==> src/rtl/timer_bank_pkg.sv <==
// Shared encodings and CTRL/select layout helpers for the timer bank.
package timer_bank_pkg;

    typedef enum logic [1:0] {
        MODE_ONESHOT  = 2'b00,
        MODE_PERIODIC = 2'b01,
        MODE_SQUARE   = 2'b10,
        MODE_HALT     = 2'b11
    } mode_t;

    typedef enum logic [1:0] {
        IDLE = 2'b00,
        RUN  = 2'b01,
        DONE = 2'b10
    } chan_state_t;

    function automatic int ctrl_mode_lsb(input int ch);
        return 2 * ch;
    endfunction

    function automatic int ctrl_en_bit(input int nch, input int ch);
        return 2 * nch + ch;
    endfunction

    function automatic int ctrl_irq_en_bit(input int nch, input int ch);
        return 3 * nch + ch;
    endfunction

    function automatic int sel_ctrl(input int nch);
        return nch;
    endfunction

    function automatic int sel_pend(input int nch);
        return nch + 1;
    endfunction

endpackage

==> src/rtl/timer_chan.sv <==
// One timer channel: reload/count registers, IDLE/RUN/DONE state and terminal output.
module timer_chan
    import timer_bank_pkg::*;
#(
    parameter int WIDTH = 32
) (
    input  logic             clk,
    input  logic             rstn,
    input  logic             load_i,
    input  logic [WIDTH-1:0] load_val_i,
    input  logic             edge_i,
    input  mode_t            mode_i,
    output logic [WIDTH-1:0] count_o,
    output logic             ch_out_o,
    output logic             term_o
);

    logic [WIDTH-1:0] count_q, count_d;
    logic [WIDTH-1:0] reload_q, reload_d;
    chan_state_t      state_q, state_d;
    logic             ch_out_q, ch_out_d;
    logic             pulse_q, pulse_d;
    logic             term_s;

    // Channel state register
    always_ff @(posedge clk or negedge rstn) begin
        if (!rstn) begin
            count_q  <= '0;
            reload_q <= '0;
            state_q  <= IDLE;
            ch_out_q <= 1'b0;
            pulse_q  <= 1'b0;
        end else begin
            count_q  <= count_d;
            reload_q <= reload_d;
            state_q  <= state_d;
            ch_out_q <= ch_out_d;
            pulse_q  <= pulse_d;
        end
    end

    // Next state: a reload write overrides any count edge in the same cycle
    always_comb begin
        count_d  = count_q;
        reload_d = reload_q;
        state_d  = state_q;
        pulse_d  = 1'b0;
        term_s   = 1'b0;
        // a periodic terminal pulse lasts exactly one clock
        if (pulse_q) begin
            ch_out_d = 1'b0;
        end else begin
            ch_out_d = ch_out_q;
        end
        if (load_i) begin
            reload_d = load_val_i;
            count_d  = load_val_i;
            if (load_val_i != {WIDTH{1'b0}}) begin
                state_d = RUN;
                if (mode_i == MODE_SQUARE) begin
                    ch_out_d = ch_out_q;
                end else begin
                    ch_out_d = 1'b0;
                end
            end else begin
                state_d = IDLE;
            end
        end else if (state_q == RUN && edge_i && mode_i != MODE_HALT) begin
            if (count_q > WIDTH'(1)) begin
                count_d = count_q - WIDTH'(1);
            end else if (count_q == WIDTH'(1)) begin
                term_s = 1'b1;
                case (mode_i)
                    MODE_ONESHOT: begin
                        count_d  = '0;
                        ch_out_d = 1'b1;
                        state_d  = DONE;
                    end
                    MODE_PERIODIC: begin
                        count_d  = reload_q;
                        ch_out_d = 1'b1;
                        pulse_d  = 1'b1;
                    end
                    MODE_SQUARE: begin
                        count_d  = reload_q;
                        ch_out_d = ~ch_out_q;
                    end
                    default: begin
                        count_d = count_q;
                    end
                endcase
            end else begin
                count_d = count_q;
            end
        end else begin
            count_d = count_q;
        end
    end

    assign count_o  = count_q;
    assign ch_out_o = ch_out_q;
    assign term_o   = term_s;

endmodule

==> src/rtl/timer_bank_n.sv <==
// N-channel down-counter/timer bank with CTRL, sticky PEND, masked irq and readback mux.
module timer_bank_n
    import timer_bank_pkg::*;
#(
    parameter int NCH   = 3,
    parameter int WIDTH = 32,
    parameter int SEL_W = $clog2(NCH + 2)
) (
    input  logic             clk,
    input  logic             rstn,
    input  logic [NCH-1:0]   tick,
    input  logic             counter_we,
    input  logic [SEL_W-1:0] counter_ch,
    input  logic [WIDTH-1:0] counter_val,
    output logic [WIDTH-1:0] counter_out,
    output logic [NCH-1:0]   ch_out,
    output logic             irq
);

    localparam int               CTRL_W   = 4 * NCH;
    localparam int               NSEL     = 1 << SEL_W;
    localparam logic [SEL_W-1:0] SEL_CTRL = SEL_W'(sel_ctrl(NCH));
    localparam logic [SEL_W-1:0] SEL_PEND = SEL_W'(sel_pend(NCH));

    logic [NCH-1:0]    tick_q, tick_d;
    logic [CTRL_W-1:0] ctrl_q, ctrl_d;
    logic [NCH-1:0]    pend_q, pend_d;
    logic              irq_q, irq_d;
    logic [NCH-1:0]    tick_edge_s, en_s, irq_en_s, term_s, load_s, w1c_s;
    logic [WIDTH-1:0]  count_s [NSEL];

    assign tick_edge_s = tick & ~tick_q;

    for (genvar g = 0; g < NCH; g++) begin : g_chan
        localparam int MB = ctrl_mode_lsb(g);
        assign en_s[g]     = ctrl_q[ctrl_en_bit(NCH, g)];
        assign irq_en_s[g] = ctrl_q[ctrl_irq_en_bit(NCH, g)];
        assign load_s[g]   = counter_we && (counter_ch == SEL_W'(g));

        timer_chan #(.WIDTH(WIDTH)) u_chan (
            .clk        (clk),
            .rstn       (rstn),
            .load_i     (load_s[g]),
            .load_val_i (counter_val),
            .edge_i     (tick_edge_s[g] & en_s[g]),
            .mode_i     (mode_t'(ctrl_q[MB+1:MB])),
            .count_o    (count_s[g]),
            .ch_out_o   (ch_out[g]),
            .term_o     (term_s[g])
        );
    end

    for (genvar g = NCH; g < NSEL; g++) begin : g_nosel
        assign count_s[g] = '0;
    end

    // Bank-level registers
    always_ff @(posedge clk or negedge rstn) begin
        if (!rstn) begin
            tick_q <= '0;
            ctrl_q <= '0;
            pend_q <= '0;
            irq_q  <= 1'b0;
        end else begin
            tick_q <= tick_d;
            ctrl_q <= ctrl_d;
            pend_q <= pend_d;
            irq_q  <= irq_d;
        end
    end

    // CTRL write, PEND set/W1C (set wins), irq from registered PEND and mask
    always_comb begin
        tick_d = tick;
        if (counter_we && counter_ch == SEL_CTRL) begin
            ctrl_d = counter_val[CTRL_W-1:0];
        end else begin
            ctrl_d = ctrl_q;
        end
        if (counter_we && counter_ch == SEL_PEND) begin
            w1c_s = counter_val[NCH-1:0];
        end else begin
            w1c_s = '0;
        end
        pend_d = (pend_q & ~w1c_s) | term_s;
        irq_d  = |(pend_q & irq_en_s);
    end

    // Readback mux
    always_comb begin
        counter_out = '0;
        if (counter_ch < SEL_CTRL) begin
            counter_out = count_s[counter_ch];
        end else if (counter_ch == SEL_CTRL) begin
            counter_out = WIDTH'(ctrl_q);
        end else if (counter_ch == SEL_PEND) begin
            counter_out = WIDTH'(pend_q);
        end else begin
            counter_out = '0;
        end
    end

    assign irq = irq_q;

endmodule

==> config.mk <==
export PLATFORM = ihp-sg13g2
export DESIGN_NAME = timer_bank_n
export DESIGN_NICKNAME = d
export VERILOG_FILES = /design/src/rtl/timer_bank_pkg.sv /design/src/rtl/timer_chan.sv /design/src/rtl/timer_bank_n.sv
export SDC_FILE = /design/constraint.sdc
export NUM_CORES = 1
export LEC_CHECK = 0
export ABC_AREA = 0
export BUFFER_PORTS_ARGS = -buffer_cell sg13g2_buf_2
export CORE_MARGIN = 20
export CORE_UTILIZATION = 40
export CTS_CLUSTER_DIAMETER = 150
export DETAILED_ROUTE_END_ITERATION = 8
export GPL_ROUTABILITY_DRIVEN = 0
export PLACE_DENSITY = 0.61
export SKIP_CTS_REPAIR_TIMING = 1
export SYNTH_ARGS = -nofsm -noshare
export SYNTH_HDL_FRONTEND = slang
export SYNTH_SLANG_ARGS = --single-unit
==> constraint.sdc <==
create_clock -name clk -period 1.5 [get_ports clk]
set_input_delay 0.225 -clock clk [delete_from_list [all_inputs] [get_ports clk]]
set_output_delay 0.225 -clock clk [all_outputs]
set_load 0.05 [all_outputs]
==> summary by stage, run 1 <==
Run status
The flow ran to the end, but the final reports show violations. The checks that failed: setup timing.

GRT
The via count of the first global-routing pass is 13546. The initial antenna violation count is 0. The first global-routing pass estimated 105700 µm of wire. After global routing the overflow that remains totals 0. The pin count of the biggest net entering global routing is 9. Global routing used 11.39% of the available tracks.

Synth
Of all cell types, the one taking the most synthesized area is dfrbpq_1. The post-synthesis average cell area is 16.16 µm². The register bit total from synthesis is 223.

For this run, the leading register cell type out of synthesis is dfrbpq_1. The distinct cell type count after synthesis is 33. Summed over its instances, the top area cell type makes up 44.60% of the synthesized netlist area. The number of standard cells after synthesis is 1516. By instance count, the leading cell after synthesis is dfrbpq_1.

In the post-synthesis netlist, the biggest area contributors are dfrbpq_1 45%, mux2_1 7.3%, o21ai_1 6.9%. The sequential element share of the synthesized area is 44.60%. The total number of yosys warnings is 1. By count the netlist is led by 223 x dfrbpq_1, 185 x o21ai_1, 141 x buf_1, 102 x nand2_1, 98 x mux2_1. The synthesized netlist net count is 1557. The post-synthesis instance area is 0.02450 mm².

CTS
The longest clock path from root to sink contains 3 buffers. TritonCTS built the clock tree. The CTS buffer count is 33. The clock root buffer is buf_8.

The insertion delay of the later-clocked pin in the worst-skew pair is 310 ps. Clock-pin slew was measured on the worst setup and hold paths at 30 ps. The H-tree generated during clock tree synthesis spans 2 levels. The count of clock tree sinks is 223.

Timing
The count of endpoints failing hold in the final timing report came to 0. After layout, the worst path uses 106.8% of the clock period. The total of endpoints with negative setup slack in the final report is 52. The worst hold slack is 52.82 ps. The number of max-fanout violations in the final report was 0.

The number of max-slew violations in the final report is 0. The post-layout worst setup margin is -102.0 ps. The clock skew after layout is 14.11 ps. The headroom to the max-slew limit is 86.09%. The final critical path time including I/O delays and setup is 1602 ps.

At the pin with the least slew margin, the transition time is 348.8 ps. Setup repair after global routing could not meet its margin everywhere. Derived from the worst setup path, the maximum achievable clock frequency is 624.2 MHz.

Cells and area
After routing the design area is 0.03096 mm². The post-route non-filler standard cell count is 1990. 0 antenna diodes ended up in the layout. The area added between synthesis and finish is 26.38%. Measured on the finished design, the core utilization comes to 51.77%.

The share of layout cells above drive strength 1 is 20.70%. After the last flow step, the layout net total stands at 2032.

Setup path
The reg2reg setup slack is -100 ps. The nature of the critical path startpoint is a register. The critical path in this run is classified as reg -> reg.

The required time of the critical path is 1690 ps. The biggest fanout along the worst timing path is 6. The critical path endpoint category is a register. The critical path data arrival time is 1790 ps.

Routing
The routed length on Metal3 is 33680 µm. The Metal2 wire length is 35360 µm. Summed over all layers, the routed wires come to 74360 µm. The via density per instance is 7.108. The routed wire length on Metal4 is 5216 µm. The first-iteration detailed-routing DRC count is 1084. After detailed routing, the average wire length per cell comes to 37.36 µm. The total number of vias is 14145. The count of antenna-violating nets left after detailed routing is 0. The highest routing layer actually used is Metal5. After detailed routing, the number of remaining DRC violations is 0. The number of search-and-repair iterations in the first detailed-routing pass is 5.

Floorplan
The floorplan step set the die width to 287.5 µm. The number of top-level pins is 77. The initial utilization of the core area, before any placement, comes to 40.96%.

The floorplan step defined a die boundary enclosing 0.08264 mm². During tapcell insertion the tool placed 0 well taps. In this run the vertical extent of the chip is 287.5 µm. The placeable core area is 0.05980 mm². The floorplan has 64 rows.

Placement
The placed cell count is 1904. The wire-length estimate of the detail-placed layout is 59560 µm. The number of port buffers is 76.

OpenSTA, run right after detailed placement, puts the worst setup slack at -178.8 ps. Once placement finished, the instance area stood at 0.02813 mm².

Power
Net switching is 27.00% of the power. The logic gate share of total power is 26.3%. The part of the power in registers is 51.0%. For this design the total switching power over the nets is 5.622 mW. The power density over the cells is 672.6 mW/mm². The cell leakage power is 2014 nW.

Cell internal power was estimated by the tool at 15.20 mW. The highest ir drop seen on vdd is 10.06 mV. The clock network is responsible for 22.7% of the overall power.

Run
The tool flagged a number of max-cap violations equal to 0.

Min path
The worst min-delay path category is in -> reg.
power by group through the flow:
stage	Sequential [mW]	Combinational, mW	Clock (mW)
after global placement	10.6	4.91	0
after CTS	10.5	5.01	4.73
final	10.6	5.48	4.73
after global routing	10.7	5.86	4.94
after floorplan	10.4	3.13	0
after detailed placement	10.6	4.98	0
cell type report:
| class | count | area (µm²) |
|---|---|---|
| Clock buffer | 33 | 1388 |
| Fill cell | 3351 | 28840 |
| Sequential cell | 223 | 10940 |
| Clock inverter | 1 | 5.443 |
| Multi-Input combinational cell | 1055 | 12160 |
| Inverter | 45 | 252.2 |
| Timing Repair Buffer | 633 | 6214 |
cell usage in the layout, fill, tap and decap left out, drive strengths merged:
cell           n
nand4         35
dlygate4sd3    2
a221oi        35
and3          34
nor4          47
dfrbpq       223
and4          13
buf          664
and2          14
mux4          12
nor2b         23
or4           18
o21ai        185
a21o          49
nand2        102
mux2          98
xor2           7
nor2          87
xnor2         14
nand2b        10
nand3b         4
a22oi         80
or3           10
nor3          62
or2           18
nand3         38
inv           46
a21oi         60
per-layer routing:
metal / vias up / track usage [%]
Metal1: 6633 / -
Metal2: 6759 / 27.19
Metal3: 740 / 18.75
Metal4: 13 / 0.4917
Metal5: - / 0
sequential cells by signal, indices dropped and copies added, names as in the netlist:
register and count:
ctrl_q 12, g_chan.u_chan.ch_out_o 3, g_chan.u_chan.count_o 96, g_chan.u_chan.pulse_q 3
g_chan.u_chan.reload_q 96, g_chan.u_chan.state_q 6, irq 1, pend_q 3
tick_q 3
per-stage QoR:
stage	setup TNS (ps)	total power [mW]
after CTS	-8298	20.28
final	-1412	20.82
after global placement	-5142	15.48
after floorplan	-1338	13.55
after detailed placement	-6507	15.58
after global routing	-8018	21.50
worst max-delay path, stage by stage (launching register included):
cell	delay, ps
dfrbpq_2	200
buf_8	80
nor4_2	170
buf_2	130
nand4_1	130
buf_4	140
buf_1	90
nor2_1	140
nor3_1	70
nor4_1	200
a21o_1	120
worst paths after layout:
| path | end | depth (start not counted) | start |
|---|---|---|---|
| max | g_chan[0].u_chan.count_o[27] | 10 | g_chan[0].u_chan.count_o[3] |
| min | tick_q[0] | 1 | tick[0] |
| max reg2reg | g_chan[0].u_chan.count_o[27] | 10 | g_chan[0].u_chan.count_o[3] |
| min reg2reg | g_chan[1].u_chan.count_o[10] | 2 | g_chan[1].u_chan.reload_q[10] |
| max in group asynchronous | g_chan[0].u_chan.count_o[13] | 3 | rstn |
| min in group asynchronous | g_chan[1].u_chan.reload_q[7] | 1 | rstn |
cell families (layout without fill, tap and decap cells):
group | Yosys count | count (layout) | share of synthesized area, %
flip-flops | 223 | 223 | 44.60
AND/OR/NAND/NOR | 515 | 515 | 20.23
XOR/XNOR | 21 | 21 | 1.244
AO/OA/AOI/OAI | 409 | 409 | 17.25
multiplexers | 110 | 110 | 9.126
buffers and inverters | 238 | 712 | 7.548
(Power assumes the default switching activity.)
==> run 2: changes to the inputs <==
- CORE_UTILIZATION: 40 -> 55
- PLACE_DENSITY: 0.61 -> 0.8
==> run 2 against run 1 <==
- the flow still finishes with violations (setup timing)
- worst hold slack worse by 25 ps
- power about the same
- first-iteration DRC count up 62%
- clock power is 1% lower
- flip-flop and latch count did not move
- global-route usage is 3.1 points higher
- routed wire length is 0.61% higher
- sequential share of layout area rose by 0.56 points
- combinational power about the same
- clock skew fell by 1.5 ps
- via count grew 5.6%
- largest power group unchanged
- highest routed layer unchanged
==> summary by stage, run 2 (synthesis results as in run 1) <==
Run status
The flow ran to the end, but the final reports show violations. The checks that failed: setup timing.

Cells and area
Leaving out fill and tap cells, the most frequent cell in the layout is buf_1. In the layout the commonest cells are 327 x buf_1, 215 x dfrbpq_1, 185 x o21ai_1. The count of nets after finishing is 1977.

The post-layout utilization of the core is 69.58%. Of the cells placed in the final design, the portion with a size suffix greater than 1 is 19.79%. The finished cells cover 0.03048 mm².

The number of antenna repair diodes is 0. Compared with the post-synthesis result, the final layout area differs by 24.43%.

Floorplan
The die area is 0.06303 mm². The vertical die dimension is 251.1 µm. The count of standard-cell rows is 55. The inserted tap cell count is 0.

The floorplan step defined a core boundary enclosing 0.04381 mm². Pin placement for this block handled 77 I/O pins. For this configuration, the core starts out at a cell density of 55.92%. The x dimension of the die is 251.1 µm.

Timing
The number of max-fanout violations in the final report is 0. The actual transition at the worst max-transition pin is 361.5 ps. The count of endpoints failing hold in the final timing report is 0. The setup TNS after final layout is -7037 ps. The post-layout worst setup margin is -276.2 ps. The ratio of final minimum period to clock period is 118.4%. The headroom to the max-slew limit is 85.58%. The number of max-slew violations in the final report is 0. Timing would allow up to 563.0 MHz.

Counting I/O delays and the setup requirement, the final critical path takes 1776 ps. Setup repair after global routing could not meet its margin everywhere. The clock skew after layout is 12.65 ps. Setup violations remaining at the end of the flow were counted as 69.

GRT
The initial antenna violation count is 0. The via count of the first global-routing pass is 13274. The pin count of the biggest net entering global routing is 9. The total global routing overflow is 0. The overall track demand over capacity in global routing is 14.45%. The first-pass GRT wire length is 102400 µm.

Power
The analysis attributes to cell leakage a power of 1097 nW. Across the VDD grid, the largest voltage drop is 17.72 mV. Dividing total power by cell area gives a power density of 683.3 mW/mm².

The total power is 20.83 mW.

CTS
For this design, the sink count on the clock tree is 223. TritonCTS built the clock tree. Buffers inserted during clock tree synthesis total 33.

In this run the deepest clock path goes through 3 buffers. The cell sitting at the root of the clock tree is a buf_8. The post-CTS clock slew at the launch and capture registers of the worst setup and hold paths is 30 ps.

The clock tree synthesis step divided the H-tree into 2 levels. The insertion delay of the later-clocked pin in the worst-skew pair is 310 ps.

Setup path
The biggest fanout along the worst timing path is 4. For the worst flop-to-flop path, the logic depth is 9. The number of cells on the critical path is 9. The highest-delay cell along the critical path is nand4_1. Walking the worst path, the cells encountered are nor4_2 -> nand4_1 -> nor4_2 -> buf_2 -> nand4_1 -> buf_2 -> buf_2 -> a21oi_1 -> a21o_1. By instance count, the cell type seen most on the critical path is buf_2. The worst register-to-register path has a setup slack of -280 ps. Data on the critical path is required at its endpoint by 1690 ps. The count of buffer and inverter cells on the critical path is 3. In this design, the largest share of critical-path delay is due to simple AND/OR/NAND/NOR gates. The nature of the critical path startpoint is a register. The worst stage delay on the critical path is 300 ps. By startpoint and endpoint, the worst setup path is classified as reg -> reg. The worst setup path is captured at a register. STA puts the critical path data arrival time at 1970 ps.

Placement
In this run the tool buffered the top-level ports with 76 buffer cells. The placed wire-length estimate is 55930 µm. The total placed instance area is 0.02746 mm².

Routing
The count of antenna-violating nets left after detailed routing is 0. The total number of vias is 14942. For this run, design rule violations remaining after detail routing come to 0. The via density per instance is 7.722. After detailed routing, the average wire length per cell comes to 38.66 µm. The first routing iteration left 1757 violations. The number of search-and-repair iterations in the first detailed-routing pass is 5.

The sum of routed wire length over all layers is 74810 µm.

Run
The count of max-cap constraint violations is 0.

Min path
The worst hold path belongs to the class in -> reg. The cell depth of the worst min-delay path is 1.
-- run 2: cell types whose count changed in the layout (fill, tap and decap cells not counted), sizes merged --
cell / delta
buf: -55
-- run 2: final timing paths --
path,endpoint,start
worst max register to register,g_chan[2].u_chan.ch_out_o,g_chan[2].u_chan.count_o[29]
min in group asynchronous,g_chan[1].u_chan.pulse_q,rstn
worst max-delay path,g_chan[2].u_chan.ch_out_o,g_chan[2].u_chan.count_o[29]
worst min register to register,g_chan[2].u_chan.reload_q[22],g_chan[2].u_chan.reload_q[22]
worst min-delay path,tick_q[1],tick[1]
max in group asynchronous,g_chan[0].u_chan.count_o[10],rstn
-- run 2: report_power, final --
part | internal, mW | switching (mW)
Sequential | 9.96 | 0.723
Clock | 2.94 | 1.73
Combinational | 2.23 | 3.24
Total | 15.1 | 5.70
-- run 2: final cells by class --
class / instances / area, µm²
Timing Repair Buffer: 578 / 5695
Inverter: 45 / 252.2
Clock buffer: 33 / 1388
Clock inverter: 1 / 5.443
Multi-Input combinational cell: 1055 / 12200
Fill cell: 1844 / 13330
Sequential cell: 223 / 10940
-- run 2: routing by layer --
| layer | wire (µm) | GRT usage (%) |
|---|---|---|
| Metal5 | 792 | 0.09981 |
| Metal4 | 11040 | 1.873 |
| Metal3 | 31230 | 22.48 |
| Metal2 | 31740 | 34.83 |
-- run 2: through the flow --
step	cells	setup slack (ps)	hold slack, ps
final	1935	-276.2	27.62
after global routing	1935	-323.2	1.109
after CTS	1873	-154.4	-0.3415
after global placement	1836	-229.4	272.0
after floorplan	1516	-84.64	257.2
after detailed placement	1839	-245.0	278.8
==> run 3: changes to the inputs <==
- ABC_AREA: 0 -> 1
==> run 3 against run 2 <==
- setup slack improved by 37 ps
- non-clock buffer count decreased by 3
- register-to-register slack improved by 40 ps
- flip-flop and latch count unchanged
- largest cell class unchanged
- maximum frequency increased by 2.1%
- cell count increased by 18%
- clock power about the same
- cell area increased by 3.0%
- largest power group unchanged
- critical path depth increased by 3
- the flow still finishes with violations (setup timing)
- sequential power about the same
==> summary by stage, run 3 <==
Timing
The count of endpoints failing hold in the final timing report is 0. Setup violations remaining at the end of the flow were counted as 99. The number of max-slew violations in the final report came to 0. The actual transition at the worst max-transition pin is 297.5 ps. Setup repair after global routing could not meet its margin everywhere. The tightest hold path in the finished design has a slack of 127.1 ps.

The ratio of final minimum period to clock period is 116.0%. The routed design could run at a clock period as short as 1740 ps. Across all setup checks in the final design, the least slack found is -239.6 ps. The number of max-fanout violations in the final report is 0. Based on the critical path, the design can be clocked at up to 574.9 MHz.

The headroom to the max-slew limit is 88.14%. On the final layout, the worst clock skew is 12.17 ps.

Synth
Each instance of the synthesized netlist takes up on average 13.56 µm². The most common cell in the synthesized netlist is nand2_1. After synthesis, the most frequently instantiated cells are 390 x nand2_1, 223 x dfrbpq_1, 216 x nor2_1, 177 x inv_1, 124 x o21ai_1. Yosys attributes the largest share of cell area to dfrbpq_1 45%, nand2_1 12%, nor2_1 6.5%. When the netlist entered floorplanning its net count stood at 1822. Sequential cells were found to cover 45.25% of the synthesized design area.

The most used flip-flop cell after synthesis is dfrbpq_1. For this run, the number of Yosys warnings is 1. The netlist uses 33 different library cells. Synthesis produced a netlist whose cell count is 1781. Summed over all instances, the cell type with the most area after synthesis is dfrbpq_1. Of the post-synthesis cell area, the dominant cell type holds 45.25%. The post-synthesis instance area is 0.02414 mm². Counting flops and latches in the post-synthesis netlist gives 223.

Cells and area
The area added between synthesis and finish is 30.00%. The post-route non-filler standard cell count is 2280. 0 antenna diodes ended up in the layout. In the final layout, the share of cells above drive strength 1 is 22.28%. The post-route cell area is 0.03139 mm². For this run, the post-layout net count is 2322.

The most common cell after layout, fill and taps aside is buf_1. The library cells used most frequently in the layout, excluding fill and tap cells, are 335 x buf_1, 331 x nand2_1, 216 x dfrbpq_1.

Power
Per report_power, the clock group accounts for 21.6% of the total. The power spent charging and discharging nets is 6.123 mW. Sequential cells burn 49.8% of the power. Of the total power, the share spent switching nets is 28.09%. The internal power consumption is 15.67 mW. The total power is 21.79 mW. The highest ir drop seen on vdd is 9.850 mV. For this design the ratio of total power to cell area is 694.4 mW/mm². Combinational cells account for 28.6% of the total power.

The cell leakage power is 980.5 nW.

Floorplan
The core region is 0.04272 mm². The floorplan step set the die width to 249.5 µm. The inserted tap cell count is 0. Pin placement for this block handled 77 I/O pins. The vertical die dimension is 249.5 µm. For this configuration, the core starts out at a cell density of 56.52%.

The die area is 0.06226 mm². The count of standard-cell rows is 54.

Min path
The worst min-delay path category is in -> reg. Counting instances, the worst hold path has a depth of 3. For hold timing, the worst endpoint is g_chan[0].u_chan.reload_q[14]. In this run the most critical hold path is launched from counter_val[14].

Routing
The number of search-and-repair iterations in the first detailed-routing pass is 6. The number of remaining DRC errors is 0. The via density per instance is 6.657.

The sum of routed wire length over all layers is 71090 µm. The count of antenna-violating nets left after detailed routing is 0. The routed wirelength normalized by instance count is 31.18 µm. After the first detailed-routing iteration, the DRC count stood at 1373.

The total number of vias is 15178.

Run status
The final reports fail on setup timing. The flow ran to the end, but the final reports show violations.

CTS
Counting along the longest clock path gives a buffer depth of 3. At the later pin of the worst-skew pair, clock insertion delay measures 310 ps. TritonCTS created 33 clock buffers. Clock tree synthesis found a total of 223 sinks. The post-CTS clock slew at the launch and capture registers of the worst setup and hold paths is 30 ps. The tree is rooted in a buf_8.

TritonCTS built the clock tree. The count of H-tree levels built during CTS is 2.

Placement
The number of placed instances, taps included, is 2204. Summed over all nets, the half-perimeter wirelength after detailed placement is 53610 µm. Timing analysis after detailed placement gives a worst setup slack of -224.0 ps. The total placed instance area is 0.02798 mm². Buffers placed on the I/O ports in this run total 76.

Setup path
The critical path endpoint category is a register. The worst register-to-register path ends at g_chan[0].u_chan.count_o[23]. Tracing the worst setup path back leads to its startpoint at g_chan[0].u_chan.count_o[8]. Measured in cells, the most critical reg-to-reg path has a length of 12. STA puts the critical path data required time at 1680 ps. The reg2reg setup slack is -240 ps. The critical path data arrival time is 1920 ps.

The source of the worst register-to-register timing path is g_chan[0].u_chan.count_o[8]. The critical path class is reg -> reg. The biggest fanout along the worst timing path is 5. The nature of the critical path startpoint is a register.

GRT
The pin count of the biggest net entering global routing is 9. The via count of the first global-routing pass is 13901. The total overflow left after global routing is 0. The first global-routing pass estimated 99530 µm of wire. Across every metal layer, demand over resource in global routing totals 13.88%. The initial antenna violation count is 0.

Run
The count of max-cap constraint violations is 0.
==> run 3: cell count changes after synthesis, sizes merged, moves of 26 or more <==
| cell | change |
|---|---|
| a21oi | +73 |
| a221oi | -31 |
| a22oi | -26 |
| and3 | -33 |
| buf | -83 |
| inv | +133 |
| mux2 | -96 |
| nand2 | +305 |
| nand2b | +36 |
| nand3 | +44 |
| nor2 | +137 |
| nor3 | -26 |
| nor4 | -33 |
| o21ai | -61 |
==> run 3: worst max-delay path, stage by stage, from the launching register on <==
cell and delay, ps:
dfrbpq_2 190, nor2_1 90, nand2_2 90, nor3_2 130
buf_8 100, buf_1 170, nand2_2 140, nor2_2 160
nand3b_1 190, nand2_1 100, nor2b_1 130, nor2_1 60
a21oi_2 50
==> run 3: layer usage <==
metal	track usage, %	routed length [µm]
Metal2	33.83	32280
Metal3	21.69	29670
Metal4	1.443	8731
Metal5	0	408
==> run 3: layout make-up <==
| type | instances | area [µm²] |
|---|---|---|
| repair buffers | 575 | 6153 |
| flip-flops and latches | 223 | 10940 |
| fillers | 1784 | 11330 |
| inverters | 178 | 1002 |
| multi-input cells | 1270 | 11900 |
| clock buffers | 33 | 1388 |
| clock inverters | 1 | 5.443 |
==> run 3: worst max path at each step <==
stage	end	cells after the start
floorplan	g_chan[0].u_chan.count_o[26]	15
global placement	g_chan[0].u_chan.count_o[20]	14
detailed placement	g_chan[0].u_chan.count_o[21]	14
CTS	g_chan[0].u_chan.count_o[21]	14
global route	g_chan[0].u_chan.count_o[10]	13
finish	g_chan[0].u_chan.count_o[23]	12
==> run 3: cells by family after synthesis <==
group                     Yosys count  share of synthesized area (%)
xor gates and xnor gates           38                          2.285
AOI/OAI and AO/OA                 347                          14.26
DFF                               223                          45.25
muxes                               2                         0.1503
and+or+nand+nor                   883                          29.27
buffers and inverters             288                          8.786
==> run 3: through the flow <==
stage / utilization (%) / TNS, ps
after detailed placement: 65.50 / -10420
after global routing: 73.47 / -24740
after floorplan: - / -6987
after global placement: 65.47 / -6490
final: 73.47 / -14030
after CTS: 68.76 / -12270
==> run 3: power groups by stage <==
stage	Combinational [mW]	Sequential [mW]	Clock, mW
floorplan	3.25	10.8	0
global placement	5.23	10.7	0
detailed placement	5.40	10.8	0
CTS	5.46	10.7	4.66
global route	6.69	10.9	4.87
finish	6.24	10.9	4.70
